--- config.mk ---
export PLATFORM = asap7
export DESIGN_NAME = ram_bus_arbiter_flat
export DESIGN_NICKNAME = d
export VERILOG_FILES = /design/src/rtl/ram_bus_arbiter_if.sv /design/src/rtl/ram_bus_arbiter.sv /design/src/flat_wrapper.sv
export SDC_FILE = /design/constraint.sdc
export NUM_CORES = 1
export LEC_CHECK = 0
export BUFFER_PORTS_ARGS = -buffer_cell BUFx2_ASAP7_75t_R
export CAP_MARGIN = 20
export CORE_ASPECT_RATIO = 0.9
export CORE_MARGIN = 1
export CORE_UTILIZATION = 45
export CORNER = WC
export DETAILED_ROUTE_END_ITERATION = 8
export GPL_TIMING_DRIVEN = 0
export PLACE_DENSITY = 0.83
export SLEW_MARGIN = 10
export SYNTH_ARGS = -nofsm -noshare
export SYNTH_HDL_FRONTEND = slang
export SYNTH_SLANG_ARGS = --single-unit
--- constraint.sdc ---
# times in ps, capacitances in fF
create_clock -name clk -period 558 [get_ports clk]
set_clock_uncertainty 5 [all_clocks]
set_input_delay 83.7 -clock clk [delete_from_list [all_inputs] [get_ports clk]]
set_output_delay 83.7 -clock clk [all_outputs]
set_load 5 [all_outputs]
--- src/rtl/ram_bus_arbiter_if.sv ---
// Shared bus between the client stages, the RAM arbiter and the RAM controller.
// Client addresses and write data are packed, client i in slice i.
interface ram_bus_arbiter_if #(
  parameter int NUM_CLIENTS = 4
);
  logic [NUM_CLIENTS-1:0]    cli_req;
  logic [NUM_CLIENTS-1:0]    cli_instr;
  logic [23*NUM_CLIENTS-1:0] cli_addr;
  logic [16*NUM_CLIENTS-1:0] cli_wdata;
  logic [NUM_CLIENTS-1:0]    cli_grant;
  logic [NUM_CLIENTS-1:0]    cli_done;
  logic [15:0]               cli_rdata;
  logic                      cli_err;
  logic                      ram_instruction;
  logic                      ram_latch;
  logic [22:0]               ram_addr;
  logic [15:0]               ram_wdata;
  logic [15:0]               ram_rdata;
  logic                      ram_ready;

  // Arbiter side: owns grant/done/rdata toward the clients and the command toward the RAM.
  modport master (
    input  cli_req, cli_instr, cli_addr, cli_wdata, ram_rdata, ram_ready,
    output cli_grant, cli_done, cli_rdata, cli_err,
    output ram_instruction, ram_latch, ram_addr, ram_wdata
  );

  // Environment side: the client stages plus the RAM controller.
  modport slave (
    output cli_req, cli_instr, cli_addr, cli_wdata, ram_rdata, ram_ready,
    input  cli_grant, cli_done, cli_rdata, cli_err,
    input  ram_instruction, ram_latch, ram_addr, ram_wdata
  );
endinterface

--- src/rtl/ram_bus_arbiter.sv ---
// Round-robin arbiter serialising client RAM requests onto the single RAM
// controller port: one latch strobe per transaction, a done pulse back to the
// owner, and a timeout that forces completion with an error flag.
module ram_bus_arbiter #(
  parameter int NUM_CLIENTS    = 4,
  parameter int TIMEOUT_CYCLES = 255
) (
  input  logic              clk,
  input  logic              rst,
  ram_bus_arbiter_if.master bus
);

  localparam int PTR_W = (NUM_CLIENTS > 1) ? $clog2(NUM_CLIENTS) : 1;
  localparam int CNT_W = $clog2(TIMEOUT_CYCLES + 1);

  typedef enum logic [2:0] {
    IDLE,
    ISSUE,
    SETTLE,
    WAIT,
    COMPLETE
  } state_t;

  state_t state, state_next;

  logic [PTR_W-1:0]       last_ptr;
  logic [PTR_W-1:0]       owner;
  logic [PTR_W-1:0]       sel;
  logic [PTR_W-1:0]       cand;
  logic                   sel_valid;
  logic [NUM_CLIENTS-1:0] grant;
  logic                   instr_q;
  logic [22:0]            addr_q;
  logic [15:0]            wdata_q;
  logic [15:0]            rdata_q;
  logic [CNT_W-1:0]       wait_cnt;
  logic                   err_flag;
  logic                   timed_out;

  logic [22:0] addr_arr  [NUM_CLIENTS];
  logic [15:0] wdata_arr [NUM_CLIENTS];

  for (genvar g = 0; g < NUM_CLIENTS; g++) begin : g_unpack
    assign addr_arr[g]  = bus.cli_addr[23*g +: 23];
    assign wdata_arr[g] = bus.cli_wdata[16*g +: 16];
  end

  // Last WAIT cycle before the wait budget is exhausted.
  assign timed_out = (wait_cnt == CNT_W'(TIMEOUT_CYCLES - 1));

  // Round-robin pick: first requester after the last owner, wrapping, so the last owner ranks lowest.
  always_comb begin
    sel       = '0;
    sel_valid = 1'b0;
    cand      = '0;
    for (int k = 1; k <= NUM_CLIENTS; k++) begin
      cand = PTR_W'((int'(last_ptr) + k) % NUM_CLIENTS);
      if (!sel_valid && bus.cli_req[cand]) begin
        sel       = cand;
        sel_valid = 1'b1;
      end
    end
  end

  // State register.
  always_ff @(posedge clk or posedge rst) begin
    // NOTE: sequential state uses non-blocking assignments so every register sees pre-edge values.
    if (rst) state <= IDLE;
    else     state <= state_next;
  end

  // Next-state logic; ready is only looked at in IDLE and WAIT since the controller drops it after a latch.
  always_comb begin
    state_next = state;
    case (state)
      IDLE:     if (sel_valid && bus.ram_ready) state_next = ISSUE;
      ISSUE:    state_next = SETTLE;
      SETTLE:   state_next = WAIT;
      WAIT:     if (bus.ram_ready || timed_out) state_next = COMPLETE;
      COMPLETE: state_next = IDLE;
      default:  state_next = IDLE;
    endcase
  end

  // Strobes decoded from the state: latch in ISSUE, done/err toward the owner in COMPLETE.
  always_comb begin
    // NOTE: every combinational output gets a default first so no latch is inferred.
    bus.ram_latch = 1'b0;
    bus.cli_done  = '0;
    bus.cli_err   = 1'b0;
    case (state)
      ISSUE: bus.ram_latch = 1'b1;
      COMPLETE: begin
        bus.cli_done = grant;
        bus.cli_err  = err_flag;
      end
      default: ;
    endcase
  end

  // Transaction registers: grant/command capture, wait counter, read data and error flag.
  always_ff @(posedge clk or posedge rst) begin
    if (rst) begin
      grant    <= '0;
      owner    <= '0;
      last_ptr <= PTR_W'(NUM_CLIENTS - 1);
      instr_q  <= 1'b0;
      addr_q   <= '0;
      wdata_q  <= '0;
      rdata_q  <= '0;
      wait_cnt <= '0;
      err_flag <= 1'b0;
    end else begin
      case (state)
        IDLE: begin
          if (sel_valid && bus.ram_ready) begin
            grant   <= NUM_CLIENTS'(1) << sel;
            owner   <= sel;
            instr_q <= bus.cli_instr[sel];
            addr_q  <= addr_arr[sel];
            wdata_q <= wdata_arr[sel];
          end
        end
        SETTLE: wait_cnt <= '0;
        WAIT: begin
          wait_cnt <= wait_cnt + 1'b1;
          if (bus.ram_ready) begin
            if (!instr_q) rdata_q <= bus.ram_rdata;
          end else if (timed_out) begin
            err_flag <= 1'b1;
          end
        end
        COMPLETE: begin
          last_ptr <= owner;
          grant    <= '0;
          err_flag <= 1'b0;
        end
        default: ;
      endcase
    end
  end

  assign bus.cli_grant       = grant;
  assign bus.cli_rdata       = rdata_q;
  assign bus.ram_instruction = instr_q;
  assign bus.ram_addr        = addr_q;
  assign bus.ram_wdata       = wdata_q;

endmodule

--- src/flat_wrapper.sv ---
// flat-port wrapper written by rule: the top's interface ports become plain ports
module ram_bus_arbiter_flat 
#(
  parameter int NUM_CLIENTS    = 4,
  parameter int TIMEOUT_CYCLES = 255
)
  (clk, rst, bus_cli_req, bus_cli_instr, bus_cli_addr, bus_cli_wdata, bus_ram_rdata, bus_ram_ready, bus_cli_grant, bus_cli_done, bus_cli_rdata, bus_cli_err, bus_ram_instruction, bus_ram_latch, bus_ram_addr, bus_ram_wdata);
  ram_bus_arbiter_if #(.NUM_CLIENTS(NUM_CLIENTS)) bus_i ();
  input  logic clk;
  input  logic rst;
  input wire logic [$bits(bus_i.cli_req)-1:0] bus_cli_req;
  input wire logic [$bits(bus_i.cli_instr)-1:0] bus_cli_instr;
  input wire logic [$bits(bus_i.cli_addr)-1:0] bus_cli_addr;
  input wire logic [$bits(bus_i.cli_wdata)-1:0] bus_cli_wdata;
  input wire logic [$bits(bus_i.ram_rdata)-1:0] bus_ram_rdata;
  input wire logic [$bits(bus_i.ram_ready)-1:0] bus_ram_ready;
  output wire logic [$bits(bus_i.cli_grant)-1:0] bus_cli_grant;
  output wire logic [$bits(bus_i.cli_done)-1:0] bus_cli_done;
  output wire logic [$bits(bus_i.cli_rdata)-1:0] bus_cli_rdata;
  output wire logic [$bits(bus_i.cli_err)-1:0] bus_cli_err;
  output wire logic [$bits(bus_i.ram_instruction)-1:0] bus_ram_instruction;
  output wire logic [$bits(bus_i.ram_latch)-1:0] bus_ram_latch;
  output wire logic [$bits(bus_i.ram_addr)-1:0] bus_ram_addr;
  output wire logic [$bits(bus_i.ram_wdata)-1:0] bus_ram_wdata;
  assign bus_i.cli_req = bus_cli_req;
  assign bus_i.cli_instr = bus_cli_instr;
  assign bus_i.cli_addr = bus_cli_addr;
  assign bus_i.cli_wdata = bus_cli_wdata;
  assign bus_i.ram_rdata = bus_ram_rdata;
  assign bus_i.ram_ready = bus_ram_ready;
  assign bus_cli_grant = bus_i.cli_grant;
  assign bus_cli_done = bus_i.cli_done;
  assign bus_cli_rdata = bus_i.cli_rdata;
  assign bus_cli_err = bus_i.cli_err;
  assign bus_ram_instruction = bus_i.ram_instruction;
  assign bus_ram_latch = bus_i.ram_latch;
  assign bus_ram_addr = bus_i.ram_addr;
  assign bus_ram_wdata = bus_i.ram_wdata;
  ram_bus_arbiter #(.NUM_CLIENTS(NUM_CLIENTS), .TIMEOUT_CYCLES(TIMEOUT_CYCLES)) u_core (.clk(clk), .rst(rst), .bus(bus_i));
endmodule
--- asap7_excerpts/config.mk ---
# Some lines of asap7/config.mk
# A value set with ?= is a default, which the design's own settings replace.
export DONT_USE_CELLS          = *x1p*_ASAP7* *xp*_ASAP7*
export DONT_USE_CELLS          += SDF* ICG*
export IO_PLACER_H             ?= M4
export IO_PLACER_V             ?= M5
export PLACE_DENSITY ?= 0.60
export MIN_ROUTING_LAYER       ?= M2
export MIN_CLK_ROUTING_LAYER   ?= M4
export MAX_ROUTING_LAYER       ?= M7
--- asap7_excerpts/tech.lef ---
# Some lines of asap7/lef/asap7_tech_1x_201209.lef
LAYER M1
  TYPE ROUTING ;
  DIRECTION VERTICAL ;
  PITCH 0.036 ;
  WIDTH 0.018 ;
END M1
LAYER M2
  TYPE ROUTING ;
  DIRECTION HORIZONTAL ;
  WIDTH 0.018 ;
  PITCH 0.045 0.036 ;
END M2
LAYER M3
  TYPE ROUTING ;
  DIRECTION VERTICAL ;
  PITCH 0.036 ;
  WIDTH 0.018 ;
END M3
LAYER M4
  TYPE ROUTING ;
  DIRECTION HORIZONTAL ;
  PITCH 0.048 ;
  WIDTH 0.024 ;
END M4
LAYER M5
  TYPE ROUTING ;
  DIRECTION VERTICAL ;
  PITCH 0.048 ;
  WIDTH 0.024 ;
END M5
LAYER M6
  TYPE ROUTING ;
  DIRECTION HORIZONTAL ;
  PITCH 0.064 ;
  WIDTH 0.032 ;
END M6
LAYER M7
  TYPE ROUTING ;
  DIRECTION VERTICAL ;
  PITCH 0.064 ;
  WIDTH 0.032 ;
  TYPE ROUTING ;
  DIRECTION VERTICAL ;
END M7
# Some lines of asap7/lef/asap7sc7p5t_28_R_1x_220121a.lef
SITE asap7sc7p5t
  CLASS CORE ;
  SIZE 0.054 BY 0.270 ;
END asap7sc7p5t
--- asap7_excerpts/setRC.tcl ---
# Some lines of asap7/setRC.tcl
# Resistance in kohm and capacitance in fF, per um of wire. Final timing uses extracted values instead.
set_layer_rc -layer M2 -resistance 4.62311E-02 -capacitance 1.84542E-01
set_layer_rc -layer M3 -resistance 3.63251E-02 -capacitance 1.53955E-01
set_layer_rc -layer M4 -resistance 2.03083E-02 -capacitance 1.89434E-01
set_layer_rc -layer M5 -resistance 1.93005E-02 -capacitance 1.71593E-01
set_layer_rc -layer M6 -resistance 1.18619E-02 -capacitance 1.76146E-01
set_layer_rc -layer M7 -resistance 1.25311E-02 -capacitance 1.47030E-01
set_wire_rc -signal -resistance 3.23151E-02 -capacitance 1.73323E-01
set_wire_rc -clock -resistance 5.13971E-02 -capacitance 1.44549E-01
--- asap7_excerpts/cells.lib ---
/* Parts of the Liberty data used for synthesis and timing (excerpt, values as in the source). It
   holds, for a selection of cell families, the type with the most instances after synthesis (run
   1). Some cells of the worst setup path after synthesis (run 1) are included. Some of that path's
   arcs have their delay table, with only the index points near the path's slews and loads. Where
   several tables fit an arc's edges, the slowest sets its delay; tables that set no delay on this
   path are left out. All files have the units and conditions of the first. Other cells, attributes
   and tables are omitted. */
/* asap7/lib/NLDM/asap7sc7p5t_AO_RVT_SS_nldm_211120.lib.gz */
library (asap7sc7p5t_AO_RVT_SS_nldm_211120) {
  delay_model : table_lookup;
  capacitive_load_unit (1,ff);
  leakage_power_unit : "1pW";
  time_unit : "1ps";
  voltage_unit : "1V";
  nom_temperature : 100;
  nom_voltage : 0.63;
  operating_conditions (PVT_0P63V_100C) {
    process : 1;
    temperature : 100;
    voltage : 0.63;
  }
  lu_table_template (delay_template_7x7_x1) {
    variable_1 : input_net_transition;
    variable_2 : total_output_net_capacitance;
  }
  cell (AOI22x1_ASAP7_75t_R) {
    area : 0.1458;
    pin (Y) {
      direction : output;
      function : "(!A1 * !B1) + (!A1 * !B2) + (!A2 * !B1) + (!A2 * !B2)";
      timing () {
        related_pin : "B1";
        timing_sense : negative_unate;
        timing_type : combinational;
        when : "(!A1 * A2 * B2)";
        cell_rise (delay_template_7x7_x1) {
          index_1 ("10, 20, 40");
          index_2 ("0.72, 1.44");
          values ( \
            "19.529, 24.1511", \
            "22.141, 26.7896", \
            "26.8379, 31.8662" \
          );
        }
      }
    }
    pin (A1) {
      direction : input;
      capacitance : 0.987656;
    }
    pin (A2) {
      direction : input;
      capacitance : 1.12209;
    }
    pin (B1) {
      direction : input;
      capacitance : 0.901128;
    }
    pin (B2) {
      direction : input;
      capacitance : 1.03835;
    }
  }
}
/* asap7/lib/NLDM/asap7sc7p5t_INVBUF_RVT_SS_nldm_220122.lib.gz */
library (asap7sc7p5t_INVBUF_RVT_SS_nldm_211120) {
  cell (INVx1_ASAP7_75t_R) {
    area : 0.04374;
    leakage_power () {
      value : 707.158;
    }
    pin (Y) {
      direction : output;
      function : "!A";
    }
    pin (A) {
      direction : input;
      capacitance : 0.578766;
    }
  }
}
/* asap7/lib/NLDM/asap7sc7p5t_SEQ_RVT_SS_nldm_220123.lib */
library (asap7sc7p5t_SEQ_RVT_SS_nldm_220123) {
  lu_table_template (delay_template_7x7) {
    variable_1 : input_net_transition;
    variable_2 : total_output_net_capacitance;
  }
  cell (DFFASRHQNx1_ASAP7_75t_R) {
    area : 0.37908;
    leakage_power () {
      value : 4004.39;
    }
    pin (QN) {
      direction : output;
      function : "IQN";
      timing () {
        related_pin : "CLK";
        timing_sense : non_unate;
        timing_type : rising_edge;
        cell_fall (delay_template_7x7) {
          index_1 ("5, 10");
          index_2 ("1.44, 2.88, 5.76");
          values ( \
            "89.6984, 103.894, 124.444", \
            "91.5516, 105.75, 126.286" \
          );
        }
      }
    }
    pin (CLK) {
      direction : input;
      capacitance : 0.433982;
    }
    pin (D) {
      direction : input;
      capacitance : 0.527811;
    }
    pin (RESETN) {
      direction : input;
      capacitance : 0.704025;
    }
    pin (SETN) {
      direction : input;
      capacitance : 1.02641;
    }
    ff (IQN,IQNN) {
      clear : "!SETN";
      clocked_on : "CLK";
      next_state : "!D";
      preset : "!RESETN";
    }
  }
}
/* asap7/lib/NLDM/asap7sc7p5t_SIMPLE_RVT_SS_nldm_211120.lib.gz */
library (asap7sc7p5t_SIMPLE_RVT_SS_nldm_211120) {
  lu_table_template (delay_template_7x7_x1) {
    variable_1 : input_net_transition;
    variable_2 : total_output_net_capacitance;
  }
  cell (AND2x2_ASAP7_75t_R) {
    area : 0.08748;
    pin (Y) {
      direction : output;
      function : "(A * B)";
      timing () {
        related_pin : "A";
        timing_sense : positive_unate;
        timing_type : combinational;
        cell_fall (delay_template_7x7_x1) {
          index_1 ("40, 80, 160");
          index_2 ("1.44, 2.88");
          values ( \
            "42.3114, 47.0452", \
            "54.4402, 59.4088", \
            "70.7507, 76.2048" \
          );
        }
      }
    }
    pin (A) {
      direction : input;
      capacitance : 0.447496;
    }
    pin (B) {
      direction : input;
      capacitance : 0.490388;
    }
  }
  cell (AND3x1_ASAP7_75t_R) {
    area : 0.08748;
    leakage_power () {
      value : 1507.8;
    }
    pin (Y) {
      direction : output;
      function : "(A * B * C)";
    }
    pin (A) {
      direction : input;
      capacitance : 0.548668;
    }
    pin (B) {
      direction : input;
      capacitance : 0.511133;
    }
    pin (C) {
      direction : input;
      capacitance : 0.510343;
    }
  }
  cell (NAND2x1_ASAP7_75t_R) {
    area : 0.08748;
    leakage_power () {
      value : 1019.9;
    }
    pin (Y) {
      direction : output;
      function : "(!A) + (!B)";
      timing () {
        related_pin : "B";
        timing_sense : negative_unate;
        timing_type : combinational;
        cell_fall (delay_template_7x7_x1) {
          index_1 ("20, 40");
          index_2 ("0.72, 1.44, 2.88");
          values ( \
            "13.6523, 17.3212, 23.6727", \
            "17.6222, 22.6604, 30.5918" \
          );
        }
      }
    }
    pin (A) {
      direction : input;
      capacitance : 0.924899;
    }
    pin (B) {
      direction : input;
      capacitance : 0.924444;
    }
  }
}
# [Yosys cells after proc, flatten, opt, wreduce, memory -nomap -nowiden]
# Cells that the tools add are included.
# W data, S select, Z words.
[word_totals] ff_bits=76 in_bits=183 output_inout_bits=66 wordCells=86
[classes] add_sub_neg=5 order_cmp=6 eq_ne=9 shifts=1 muxes=36 n_bitwise=2 reduce_logical=17
[op_table] op="$bmux W23 S2" n=1
[op_table] op="$mux W23" n=2
[op_table] op="$bmux W16 S2" n=1
[op_table] op="$mux W16" n=2
[op_table] op="$pmux W8 S2" n=1
[op_table] op="$lt A2 B3 Y1 const B" n=5
[op_table] op="$mux W1" n=13
[op_table] op="$pmux W3 S4" n=1
[op_table] op="$bmux W1 S2" n=5
[op_table] op="$add A8 B1 Y8 const B" n=1
[op_table] op="$eq A8 B8 Y1 const B" n=1
[op_table] op="$mux W2" n=4
[op_table] op="$mux W4" n=2
[op_table] op="$pmux W4 S2" n=1
[op_table] op="$eq A3 B2 Y1 const B" n=2
[op_table] op="$mux W3" n=2
[op_table] op="$ne A2 B1 Y1 const B" n=3
[op_table] op="$reduce_and A2 Y1" n=3
[op_table] op="$reduce_and A3 Y1" n=2
[op_table] op="$reduce_bool A2 Y1" n=3
[op_table] op="$add A2 B1 Y2 const B" n=2
[op_table] op="$add A2 B2 Y2 const B" n=2
[op_table] op="$logic_and A1 B1 Y1" n=4
[op_table] op="$shl A1 B2 Y4 const A" n=1
[op_table] op="10 further kinds" n=12

# [Longest topological paths before layout]
# Gate-level depths: netlist (run 1).
[logic_depth] word_depth=17 mapped_depth=9 ltp_nobuf=6

# [Least setup slack after synthesis (run 1)]
# No wires, ideal clock.
[synth_path] kind="register -> register" start="register u_core.last_ptr[1]" end="register u_core.addr_q[10] (netlist: u_core.bus.ram_addr[10])" setup_ps=39.9 arrival_time_ps=417.8 required_ps=513.1 path_slack_ps=95.3 path_stages_with_launch=9 n_path_buf=2 period_less_slack_ps=462.7 cell_sequence="DFFASRHQNx1 -> AND2x2 -> AO21x1 -> AOI221x1 -> BUFx6f -> BUFx6f -> NAND2x1 -> AO21x1 -> AOI22x1"
[synth_between] elab_chain_cells=17 word_cells_on_any_way=32 cone_classes="add/sub (4); mux (19); bitwise (1); reduce/logical (8)"
[synth_lines] element="from (decl)" line="ram_bus_arbiter.sv:26" source="logic [PTR_W-1:0] last_ptr;"
[synth_lines] element="from (signal assigned)" line="ram_bus_arbiter.sv:106" source="last_ptr <= PTR_W'(NUM_CLIENTS - 1);"
[synth_lines] element="from (signal assigned)" line="ram_bus_arbiter.sv:134" source="last_ptr <= owner;"
[synth_lines] element="$add A2 B1 Y2" line="ram_bus_arbiter.sv:57" source="cand = PTR_W'((int'(last_ptr) + k) % NUM_CLIENTS);"
[synth_lines] element="$bmux W1 S2" line="ram_bus_arbiter.sv:58" source="if (!sel_valid && bus.cli_req[cand]) begin"
[synth_lines] element="$mux W1 (implied by the code)" line="ram_bus_arbiter.sv:58"
[synth_lines] element="$mux W1" line="ram_bus_arbiter.sv:58"
[synth_lines] element="$logic_not A1 Y1" line="ram_bus_arbiter.sv:58"
[synth_lines] element="$logic_and A1 B1 Y1" line="ram_bus_arbiter.sv:58"
[synth_lines] element="$mux W1" line="ram_bus_arbiter.sv:58"
[synth_lines] element="$logic_not A1 Y1" line="ram_bus_arbiter.sv:58"
[synth_lines] element="$logic_and A1 B1 Y1" line="ram_bus_arbiter.sv:58"
[synth_lines] element="$mux W1" line="ram_bus_arbiter.sv:58"
[synth_lines] element="$logic_not A1 Y1" line="ram_bus_arbiter.sv:58"
[synth_lines] element="$logic_and A1 B1 Y1" line="ram_bus_arbiter.sv:58"
[synth_lines] element="$mux W2" line="ram_bus_arbiter.sv:58"
[synth_lines] element="$not A2 Y3 (implied by the code)" line="ram_bus_arbiter.sv:120" source="addr_q <= addr_arr[sel];"
[synth_lines] element="$bmux W23 S2" line="ram_bus_arbiter.sv:120"
[synth_lines] element="$mux W23 (implied by the code) (2 in series)" line="ram_bus_arbiter.sv:120"
[synth_lines] element="to (signal assigned)" line="ram_bus_arbiter.sv:120"
[synth_lines] element="to (decl)" line="ram_bus_arbiter.sv:33" source="logic [22:0] addr_q;"
# Several ways; a longest one is shown, not always the timed one. The select of a mux whose other input is x is not followed.
# A chain may end at the register's enable or synchronous reset.

# [Final worst setup path (run 1)]
[layout_path] start="register u_core.last_ptr[1]" end="register u_core.wdata_q[5] (netlist: u_core.bus.ram_wdata[5])"
[layout_between] elab_chain_cells=17 word_cells_on_any_way=32 cone_classes="add/sub (4); mux (19); bitwise (1); reduce/logical (8)"
[layout_lines] element="$add A2 B1 Y2" line="ram_bus_arbiter.sv:57"
[layout_lines] element="$bmux W1 S2" line="ram_bus_arbiter.sv:58"
[layout_lines] element="$mux W1 (implied by the code)" line="ram_bus_arbiter.sv:58"
[layout_lines] element="$mux W1" line="ram_bus_arbiter.sv:58"
[layout_lines] element="$logic_not A1 Y1" line="ram_bus_arbiter.sv:58"
[layout_lines] element="$logic_and A1 B1 Y1" line="ram_bus_arbiter.sv:58"
[layout_lines] element="$mux W1" line="ram_bus_arbiter.sv:58"
[layout_lines] element="$logic_not A1 Y1" line="ram_bus_arbiter.sv:58"
[layout_lines] element="$logic_and A1 B1 Y1" line="ram_bus_arbiter.sv:58"
[layout_lines] element="$mux W1" line="ram_bus_arbiter.sv:58"
[layout_lines] element="$logic_not A1 Y1" line="ram_bus_arbiter.sv:58"
[layout_lines] element="$logic_and A1 B1 Y1" line="ram_bus_arbiter.sv:58"
[layout_lines] element="$mux W2" line="ram_bus_arbiter.sv:58"
[layout_lines] element="$not A2 Y3 (implied by the code)" line="ram_bus_arbiter.sv:121" source="wdata_q <= wdata_arr[sel];"
[layout_lines] element="$bmux W16 S2" line="ram_bus_arbiter.sv:121"
[layout_lines] element="$mux W16 (implied by the code) (2 in series)" line="ram_bus_arbiter.sv:121"
[layout_lines] element="to (signal assigned)" line="ram_bus_arbiter.sv:121"
[layout_lines] element="to (decl)" line="ram_bus_arbiter.sv:34" source="logic [15:0] wdata_q;"
# Several ways; a longest one is shown, not always the timed one. The select of a mux whose other input is x is not followed.

# [Use of the excerpt's cells after synthesis (run 1)]
[synth_cell_usage] cell_type="DFFASRHQNx1" n=76 area_um2=28.810
[synth_cell_usage] cell_type="INVx1" n=71 area_um2=3.106
[synth_cell_usage] cell_type="AND3x1" n=61 area_um2=5.336
[synth_cell_usage] cell_type="NAND2x1" n=48 area_um2=4.199
[synth_cell_usage] cell_type="AOI22x1" n=11 area_um2=1.604
[synth_cell_usage] cell_type="AND2x2" n=10 area_um2=0.875
[synth_cell_usage] cell_type="types not in the excerpt (25)" n=237 area_um2=26.871
[synth_cell_usage] cell_type="total" n=514 area_um2=70.800

# [Cell delays on the worst setup path before layout (run 1)]
# No wires, ideal clock.
[synth_path_start] kind="register -> register" launch_clock_arrival_ps=0.0
[synth_path_arcs] cell_type="DFFASRHQNx1" pins="CLK -> QN" edge_in_out="rise -> fall" input_transition_ps=0.0 fanout=7 output_load_fF=4.57 cell_delay_ps=114.1 t_out_ps=114.1
[synth_path_arcs] cell_type="AND2x2" pins="A -> Y" edge_in_out="fall -> fall" input_transition_ps=75.9 fanout=1 output_load_fF=0.53 cell_delay_ps=50.1 t_out_ps=164.2
[synth_path_arcs] cell_type="AO21x1" pins="B -> Y" edge_in_out="fall -> fall" input_transition_ps=13.6 fanout=2 output_load_fF=1.31 cell_delay_ps=37.2 t_out_ps=201.4
[synth_path_arcs] cell_type="AOI221x1" pins="B1 -> Y" edge_in_out="fall -> rise" input_transition_ps=21.1 fanout=5 output_load_fF=4.73 cell_delay_ps=61.7 t_out_ps=263.1
[synth_path_arcs] cell_type="BUFx6f" pins="A -> Y" edge_in_out="rise -> rise" input_transition_ps=112.7 fanout=10 output_load_fF=6.13 cell_delay_ps=51.8 t_out_ps=314.9
[synth_path_arcs] cell_type="BUFx6f" pins="A -> Y" edge_in_out="rise -> rise" input_transition_ps=24.3 fanout=10 output_load_fF=9.24 cell_delay_ps=35.3 t_out_ps=350.2
[synth_path_arcs] cell_type="NAND2x1" pins="B -> Y" edge_in_out="rise -> fall" input_transition_ps=28.1 fanout=1 output_load_fF=0.51 cell_delay_ps=14.0 t_out_ps=364.2
[synth_path_arcs] cell_type="AO21x1" pins="A1 -> Y" edge_in_out="fall -> fall" input_transition_ps=14.5 fanout=1 output_load_fF=0.90 cell_delay_ps=33.5 t_out_ps=397.7
[synth_path_arcs] cell_type="AOI22x1" pins="B1 -> Y" edge_in_out="fall -> rise" input_transition_ps=17.1 fanout=1 output_load_fF=0.53 cell_delay_ps=20.1 t_out_ps=417.8
[synth_path_end] arrival_time_ps=417.8 required_ps=513.1 path_slack_ps=95.3

==> impl_metrics.ini, run 1 <==
[sta]
drv_slew = 0
worstMarginPinSlew_ps = 131
rsz0062_at_grt = false
relSlewSlack_pct = 58.9
min_period_ps = 513
period_share_pct = 91.9
setup_viol = 0
fmax_mhz = 1950
hold_viol = 0
timing.final.ws_setup_ps = 45.2

[synthesis]
syn_area_um2 = 70.8
synthCells = 514
synth-seq-cells = 76
synthFlopType = DFFASRHQNx1
avgSynthCellArea_um2 = 0.138
async_flop_share_pct = 100
ys_seq_area_share_pct = 40.7
yosys_warnings = 1
ys_types = 31

[place]
routabilityCongestion = 0.595
dp.cells = 925
hpwlAfterDp_um = 1540
place_ws_ps = 57.3
io_buffers = 248

[cells_and_area]
drive_gt1_share_pct = 47.8
syn2layout_area_growth_pct = 36.9
final_cells = 940
fin_nets = 1034
num_antenna_cells = 0
fillers = 890

[power_and_ir_drop]
finalPower_mw = 0.833
ir_drop_mv = 3.42
p_leak_nw = 964
power_density_nw_per_um2 = 8600

[floorplanning]
coreArea_um2 = 153
rows = 43
die_x_um = 15.2
start_util_pct = 46.3
num_io_pins = 249
die-area_um2 = 212
die_h_um = 13.9

[setup_path]
path_max_fanout = 10
path_cells = AND2x2 -> AO21x1 -> AOI221x1 -> BUFx6f -> BUFx6f -> NAND2x1 -> AO21x1 -> AOI22x1
path_delay_family = compound AO/OA/AOI/OAI gates
critPathMaxStageDelay_ps = 133
slowest_stage = DFFASRHQNx1
startpoint_type = flop
crit_type = reg2reg
endpoint_kind = flop
critical_path_required_ps = 612
arrival_ps = 567
crit_buf_inv = 2

[drt]
viasPerCell = 6.72
routed_wl_um = 1900
routed-via-count = 6317
first_pass_iters = 4
drt-initial-drc-count = 194
ant_nets = 0
route.detailed.drc = 0
wl_per_cell_um = 2.02

[clock_tree]
clkTransAtPathRegs_ps = 35
cts_buffers = 9
cts.path.max_buffers = 2
htreeDepth = 3
hold_buffers = 1
ctsResizeCount = 0
cts_tree = done
cts-root-buf = BUFx4
cts_sinks = 76
clk_latency_ps = 93
cts_setup_buffers = 0

[global_routing]
track_usage_pct = 10.9
grt_pass1_vias = 5762
grt_pass1_wl_um = 2930
overflow = 0
grt_max_degree = 36

[job]
drv_cap = 0

[status]
status = completed

[worst_hold_path]
hold_path.class = in2reg
cell families (layout without fill, tap and decap cells):
group / after synthesis / in the layout / share of synthesized area [%]
flops: 76 / 76 / 40.7
simple gates: 179 / 179 / 22.3
xor+xnor: 1 / 1 / 0.227
compound gates: 143 / 143 / 26.6
buf+inv: 114 / 379 / 10.0
other cells: 1 / 76 / 0.0618
metal layers:
metal  GRT usage, %  routed length, µm  vias up
M7                0                  0        -
M5             5.65                162        0
M3             18.4                783      517
M4             5.58                312      150
M2             25.0                642     3267
M1                -                  -     2383
M6                0                  0        0
path summary, 6_finish.rpt:
kind	slack, ps	from	end	depth (start not counted)
max	45	u_core.last_ptr[1]	u_core.bus.ram_wdata[5]	8
min	15	bus_ram_rdata[7]	u_core.bus.cli_rdata[7]	2
max reg2reg	45	u_core.last_ptr[1]	u_core.bus.ram_wdata[5]	8
min reg2reg	77	u_core.bus.ram_addr[1]	u_core.bus.ram_addr[1]	1
max in group asynchronous	428	rst	u_core.bus.ram_addr[7]	4
min in group asynchronous	25	rst	u_core.bus.cli_rdata[14]	3
final cells by class:
type / count / area (µm²) / area share, %
inverters: 72 / 3.21 / 3.31
multi-input cells: 323 / 34.8 / 35.9
tie cells: 76 / 3.32 / 3.43
flip-flops and latches: 76 / 28.8 / 29.7
well taps: 86 / 2.51 / 2.59
repair buffers: 251 / 18.8 / 19.4
plain buffers: 42 / 3.95 / 4.08
clock buffers: 11 / 1.20 / 1.23
clock inverters: 3 / 0.277 / 0.286
cell usage in the layout (no fill, tap or decap), types with 25 or more instances in the layout:
cell type / Yosys / final
DFFASRHQNx1: 76 / 76
AO221x1: 30 / 30
AND3x1: 61 / 61
OR2x2: 34 / 34
TIEHIx1: 1 / 76
NAND2x1: 48 / 48
OA22x2: 29 / 29
INVx1: 71 / 70
AO21x1: 25 / 25
BUFx2: 14 / 264
registers in the layout (all words and copies together), names as in the netlist:
register	flops
u_core.bus.cli_grant	4
u_core.bus.cli_rdata	16
u_core.bus.ram_addr	23
u_core.bus.ram_instruction	1
u_core.bus.ram_wdata	16
u_core.err_flag	1
u_core.last_ptr	2
u_core.owner	2
u_core.state	3
u_core.wait_cnt	8
per-stage QoR:
stage	setup TNS [ps]	hold WS [ps]	cell area (µm²)	util, %
global route	0	3.91	96.9	63.3
CTS	0	10.5	96.9	63.3
global placement	-1926	77.5	94.7	61.9
detailed placement	0	78.3	95.4	62.3
finish	0	14.6	96.9	63.3
floorplan	0	74.1	74.1	-
where the power goes:
group / internal (mW) / switching [mW] / total [mW]
sequential: 0.211 / 0.0331 / 0.244
clock: 0.0324 / 0.0431 / 0.0754
combinational: 0.227 / 0.286 / 0.514
total: 0.470 / 0.362 / 0.833
cell usage after synthesis, types with 2 or more instances:
library cell  number  area share (%)
BUFx3             18             2.2
BUFx4f             2            0.33
NAND2x1           48             5.9
OA21x2            22             3.2
OR2x2             34             4.2
OA211x2            2            0.33
BUFx6f             7             1.4
AOI21x1            2            0.33
OA22x2            29             6.0
DFFASRHQNx1       76              41
NOR2x1             9             1.1
AOI221x1          13             3.7
AND3x1            61             7.5
OAI21x1            7             1.2
AO221x1           30             6.2
AOI22x1           11             2.3
AND2x2            10             1.2
AND4x1             2            0.29
OR4x1              3            0.43
BUFx2             14             1.4
AO21x1            25             3.1
OR3x1             10             1.2
INVx1             71             4.4
No activity file was read; power rests on OpenSTA's default activity.
==> run 2, diff against run 1 <==
- CORE_MARGIN: 1 -> 1.5
==> impl_metrics.ini, run 2 (same netlist as run 1, synthesis figures left out) <==
[status]
status = completed

[cells_and_area]
final_area_um2 = 97.0
layout_common_cells = 264 x BUFx2, 76 x DFFASRHQNx1, 76 x TIEHIx1, 70 x INVx1, 61 x AND3x1
multiInputGateArea_um2 = 34.8
seqCellArea_um2 = 28.8
fin_nets = 1034
drive_gt1_share_pct = 47.9
num_antenna_cells = 0
final_cells = 942
fillers = 861
largest_reg_flops = 23
final_common_cell = BUFx2
syn2layout_area_growth_pct = 37.1

[clock_tree]
cts_tree = done
cts_setup_buffers = 0
cts_sinks = 76
cts_buffers = 9
clkTransAtPathRegs_ps = 38
clk_latency_ps = 94
htreeDepth = 3
ctsResizeCount = 0
cts.path.max_buffers = 2
cts-root-buf = BUFx4

[sta]
relSlewSlack_pct = 58.1
drv_slew = 0
period_share_pct = 93.2
setup_viol = 0
timing.final.ws_setup_ps = 37.9
fmax_mhz = 1920
worstMarginPinSlew_ps = 134
fin_setup_tns_ps = 0
rsz0062_at_grt = false
hold_viol = 0
min_period_ps = 520

[floorplanning]
die-area_um2 = 242
start_util_pct = 46.3
coreArea_um2 = 153
die_x_um = 16.2
num_io_pins = 249
die_h_um = 14.9
rows = 43

[global_routing]
use_m4_pct = 5.62
top_usage_layer = M2
grt_use_m2_pct = 21.7
grt_pass1_vias = 5901
track_usage_pct = 10.2
grt_pass1_wl_um = 3160
use_m3_pct = 17.1
overflow = 0
grt_max_degree = 36

[setup_path]
endpoint_kind = output port
critical_path_required_ps = 469
startpoint_type = flop
path_max_fanout = 8
arrival_ps = 431
crit_type = reg2out

[drt]
first_pass_iters = 4
wl_per_cell_um = 2.20
route.detailed.drc = 0
ant_nets = 0
routed-via-count = 6360
viasPerCell = 6.75
drt-initial-drc-count = 185
routed_wl_um = 2070

[power_and_ir_drop]
p_leak_nw = 966
power_density_nw_per_um2 = 8660
ir_drop_mv = 3.43

[worst_hold_path]
hold_path.class = in2reg

[place]
place_area_um2 = 95.4
dp.cells = 925
io_buffers = 248
place_ws_ps = 60.4
routabilityCongestion = 0.589
hpwlAfterDp_um = 1680

[job]
drv_cap = 0
-- run 2: final timing paths --
check	end	start	depth (start not counted)	slack, ps
worst min-delay path	u_core.bus.cli_rdata[0]	bus_ram_rdata[0]	2	12
min in group asynchronous	u_core.bus.cli_rdata[2]	rst	3	16
worst min register to register	u_core.bus.cli_grant[0]	u_core.bus.cli_grant[0]	1	77
worst max-delay path	bus_cli_done[0]	u_core.state[1]	4	38
max in group asynchronous	u_core.last_ptr[1]	rst	4	428
worst max register to register	u_core.bus.ram_addr[14]	u_core.last_ptr[1]	8	47
-- run 2: worst max-delay path, cell delays in order, from the launching register on --
cell	delay, ps
DFFASRHQNx1	123
NAND2x1	56
NOR2x1	64
AND2x2	51
BUFx2	42
-- run 2: report_power, final --
group	switching, mW	total (mW)	internal (mW)
registers	0.0334	0.245	0.211
logic	0.288	0.516	0.227
clock network	0.0461	0.0796	0.0335
total	0.368	0.840	0.472
-- run 2: through the flow --
| stage | utilization [%] | hold WS, ps | power, mW |
|---|---|---|---|
| 2_1_floorplan | - | 74.1 | 0.643 |
| 3_3_place_gp | 61.9 | 77.5 | 0.761 |
| 3_5_place_dp | 62.3 | 77.8 | 0.765 |
| 4_1_cts | 63.4 | 9.09 | 0.844 |
| 5_1_grt | 63.4 | 2.69 | 0.873 |
| 6_report | 63.4 | 12.3 | 0.840 |
-- run 2: per-layer routing --
layer	wire (µm)	vias up
M5	219	0
M7	0	-
M6	0	0
M3	830	524
M1	-	2385
M2	710	3289
M4	313	162
-- run 2: area by class of cell --
cell class | instances | area share [%]
buffer | 42 | 4.07
clock buffer | 11 | 1.23
clock inverter | 5 | 0.436
inverter | 72 | 3.31
multi-input combinational | 323 | 35.9
sequential | 76 | 29.7
tap | 86 | 2.58
tie | 76 | 3.43
timing repair buffer | 251 | 19.4
-- run 2: repair_timing --
item / CTS / global route
setup endpoints to repair: 0 / 0
endpoints found under the hold margin: 8 / 0
hold buffers: 1 / 0
==> run 3, diff against run 2 <==
- BUFFER_PORTS_ARGS: -buffer_cell BUFx2_ASAP7_75t_R -> -buffer_cell BUFx4_ASAP7_75t_R
- CORE_UTILIZATION: 45 -> 49
- PLACE_DENSITY: 0.83 -> 0.86
- clock period: 558 -> 590 ps (I/O delays scaled with it)
==> impl_metrics.ini, run 3 (same netlist as run 1, synthesis figures left out) <==
[status]
status = completed

[sta]
period_share_pct = 90.0
worstMarginPinSlew_ps = 130
setup_viol = 0
timing.final.ws_setup_ps = 58.7
fin_setup_tns_ps = 0
fmax_mhz = 1880
min_period_ps = 531
relSlewSlack_pct = 59.5
hold_viol = 0
rsz0062_at_grt = false
drv_slew = 0

[cells_and_area]
num_antenna_cells = 0
largest_reg_flops = 23
fin_nets = 1033
drive_gt1_share_pct = 47.8
final_cells = 937
syn2layout_area_growth_pct = 47.6
layout_common_cells = 258 x BUFx4, 76 x DFFASRHQNx1, 76 x TIEHIx1, 70 x INVx1, 61 x AND3x1
final_common_cell = BUFx4

[drt]
routed_wl_um = 2170
drt-initial-drc-count = 164
route.detailed.drc = 0
first_pass_iters = 4
ant_nets = 0
routed-via-count = 6548
m4_length_um = 346
wl_m2_um = 661
dr_wl_m3_um = 937
wl_per_cell_um = 2.32
viasPerCell = 6.99

[clock_tree]
clkTransAtPathRegs_ps = 41
cts_buffers = 9
htreeDepth = 3
clk_latency_ps = 96
cts_setup_buffers = 0
cts.path.max_buffers = 2
hold_buffers = 0
cts_sinks = 76
ctsResizeCount = 0
cts_tree = done
cts-root-buf = BUFx4

[setup_path]
path_max_fanout = 8
critical_path_required_ps = 497
startpoint_type = flop
crit_type = reg2out
arrival_ps = 438
endpoint_kind = output port

[job]
drv_cap = 0

[power_and_ir_drop]
power_density_nw_per_um2 = 8010
ir_drop_mv = 2.69
finalPower_mw = 0.837
p_leak_nw = 1150

[floorplanning]
start_util_pct = 50.6
num_io_pins = 249
die_x_um = 15.7
die-area_um2 = 226
die_h_um = 14.4
rows = 41
coreArea_um2 = 140

[global_routing]
grt_pass1_wl_um = 3260
grt_max_degree = 29
grt_pass1_vias = 6108
track_usage_pct = 11.4
overflow = 0

[worst_hold_path]
hold_path.class = in2async

[place]
dp.cells = 921
place_ws_ps = 87.5
routabilityCongestion = 0.593
io_buffers = 248
hpwlAfterDp_um = 1790
run 3: changes by cell type in the layout (fill, tap and decap cells not counted), sizes merged:
cell	change
CKINVDC	+2
BUF	-3
run 3: worst paths after layout:
path | endpoint | from | slack (ps) | cells past startpoint
worst max register to register | u_core.bus.ram_wdata[0] | u_core.last_ptr[1] | 86 | 8
worst max-delay path | bus_cli_done[0] | u_core.state[1] | 59 | 4
worst min-delay path | u_core.bus.ram_addr[0] | rst | 10 | 2
worst min register to register | u_core.bus.cli_grant[0] | u_core.bus.cli_grant[0] | 78 | 1
max in group asynchronous | u_core.last_ptr[0] | rst | 412 | 4
min in group clk | u_core.bus.cli_rdata[0] | bus_ram_rdata[0] | 27 | 2
run 3: layer usage:
metal	GRT usage [%]	up-vias
M3	20.7	674
M4	6.30	191
M5	7.11	2
M2	22.7	3298
M6	0	0
M7	0	-
M1	-	2383
run 3: power by group:
part           internal, mW  switching, mW  leakage, nW  total (mW)
combinational         0.253          0.275          928       0.529
clock                0.0277         0.0482         26.8      0.0759
sequential            0.199         0.0322          191       0.232
total                 0.480          0.355         1150       0.837
run 3: metrics by stage:
stage | util, % | cell area [µm²] | hold slack [ps]
after global routing | 74.7 | 105 | 3.70
final | 74.7 | 105 | 10.0
after global placement | 72.8 | 102 | 76.9
after floorplan | - | 74.1 | 74.1
after CTS | 74.7 | 105 | 8.47
after detailed placement | 73.3 | 102 | 77.3
run 3: worst max-delay path, stage by stage, from the launching register on:
cell and delay (ps):
DFFASRHQNx1 124, NAND2x1 57, NOR2x1 63, AND2x2 49
BUFx4 48
run 3: layout make-up:
| cell class | instances | area (µm²) |
|---|---|---|
| buffer | 42 | 3.95 |
| clock buffer | 9 | 0.919 |
| clock inverter | 7 | 1.12 |
| fill | 705 | 35.4 |
| inverter | 72 | 3.21 |
| multi-input combinational | 323 | 34.8 |
| sequential | 76 | 28.8 |
| tap | 82 | 2.39 |
| tie | 76 | 3.32 |
| timing repair buffer | 250 | 26.0 |
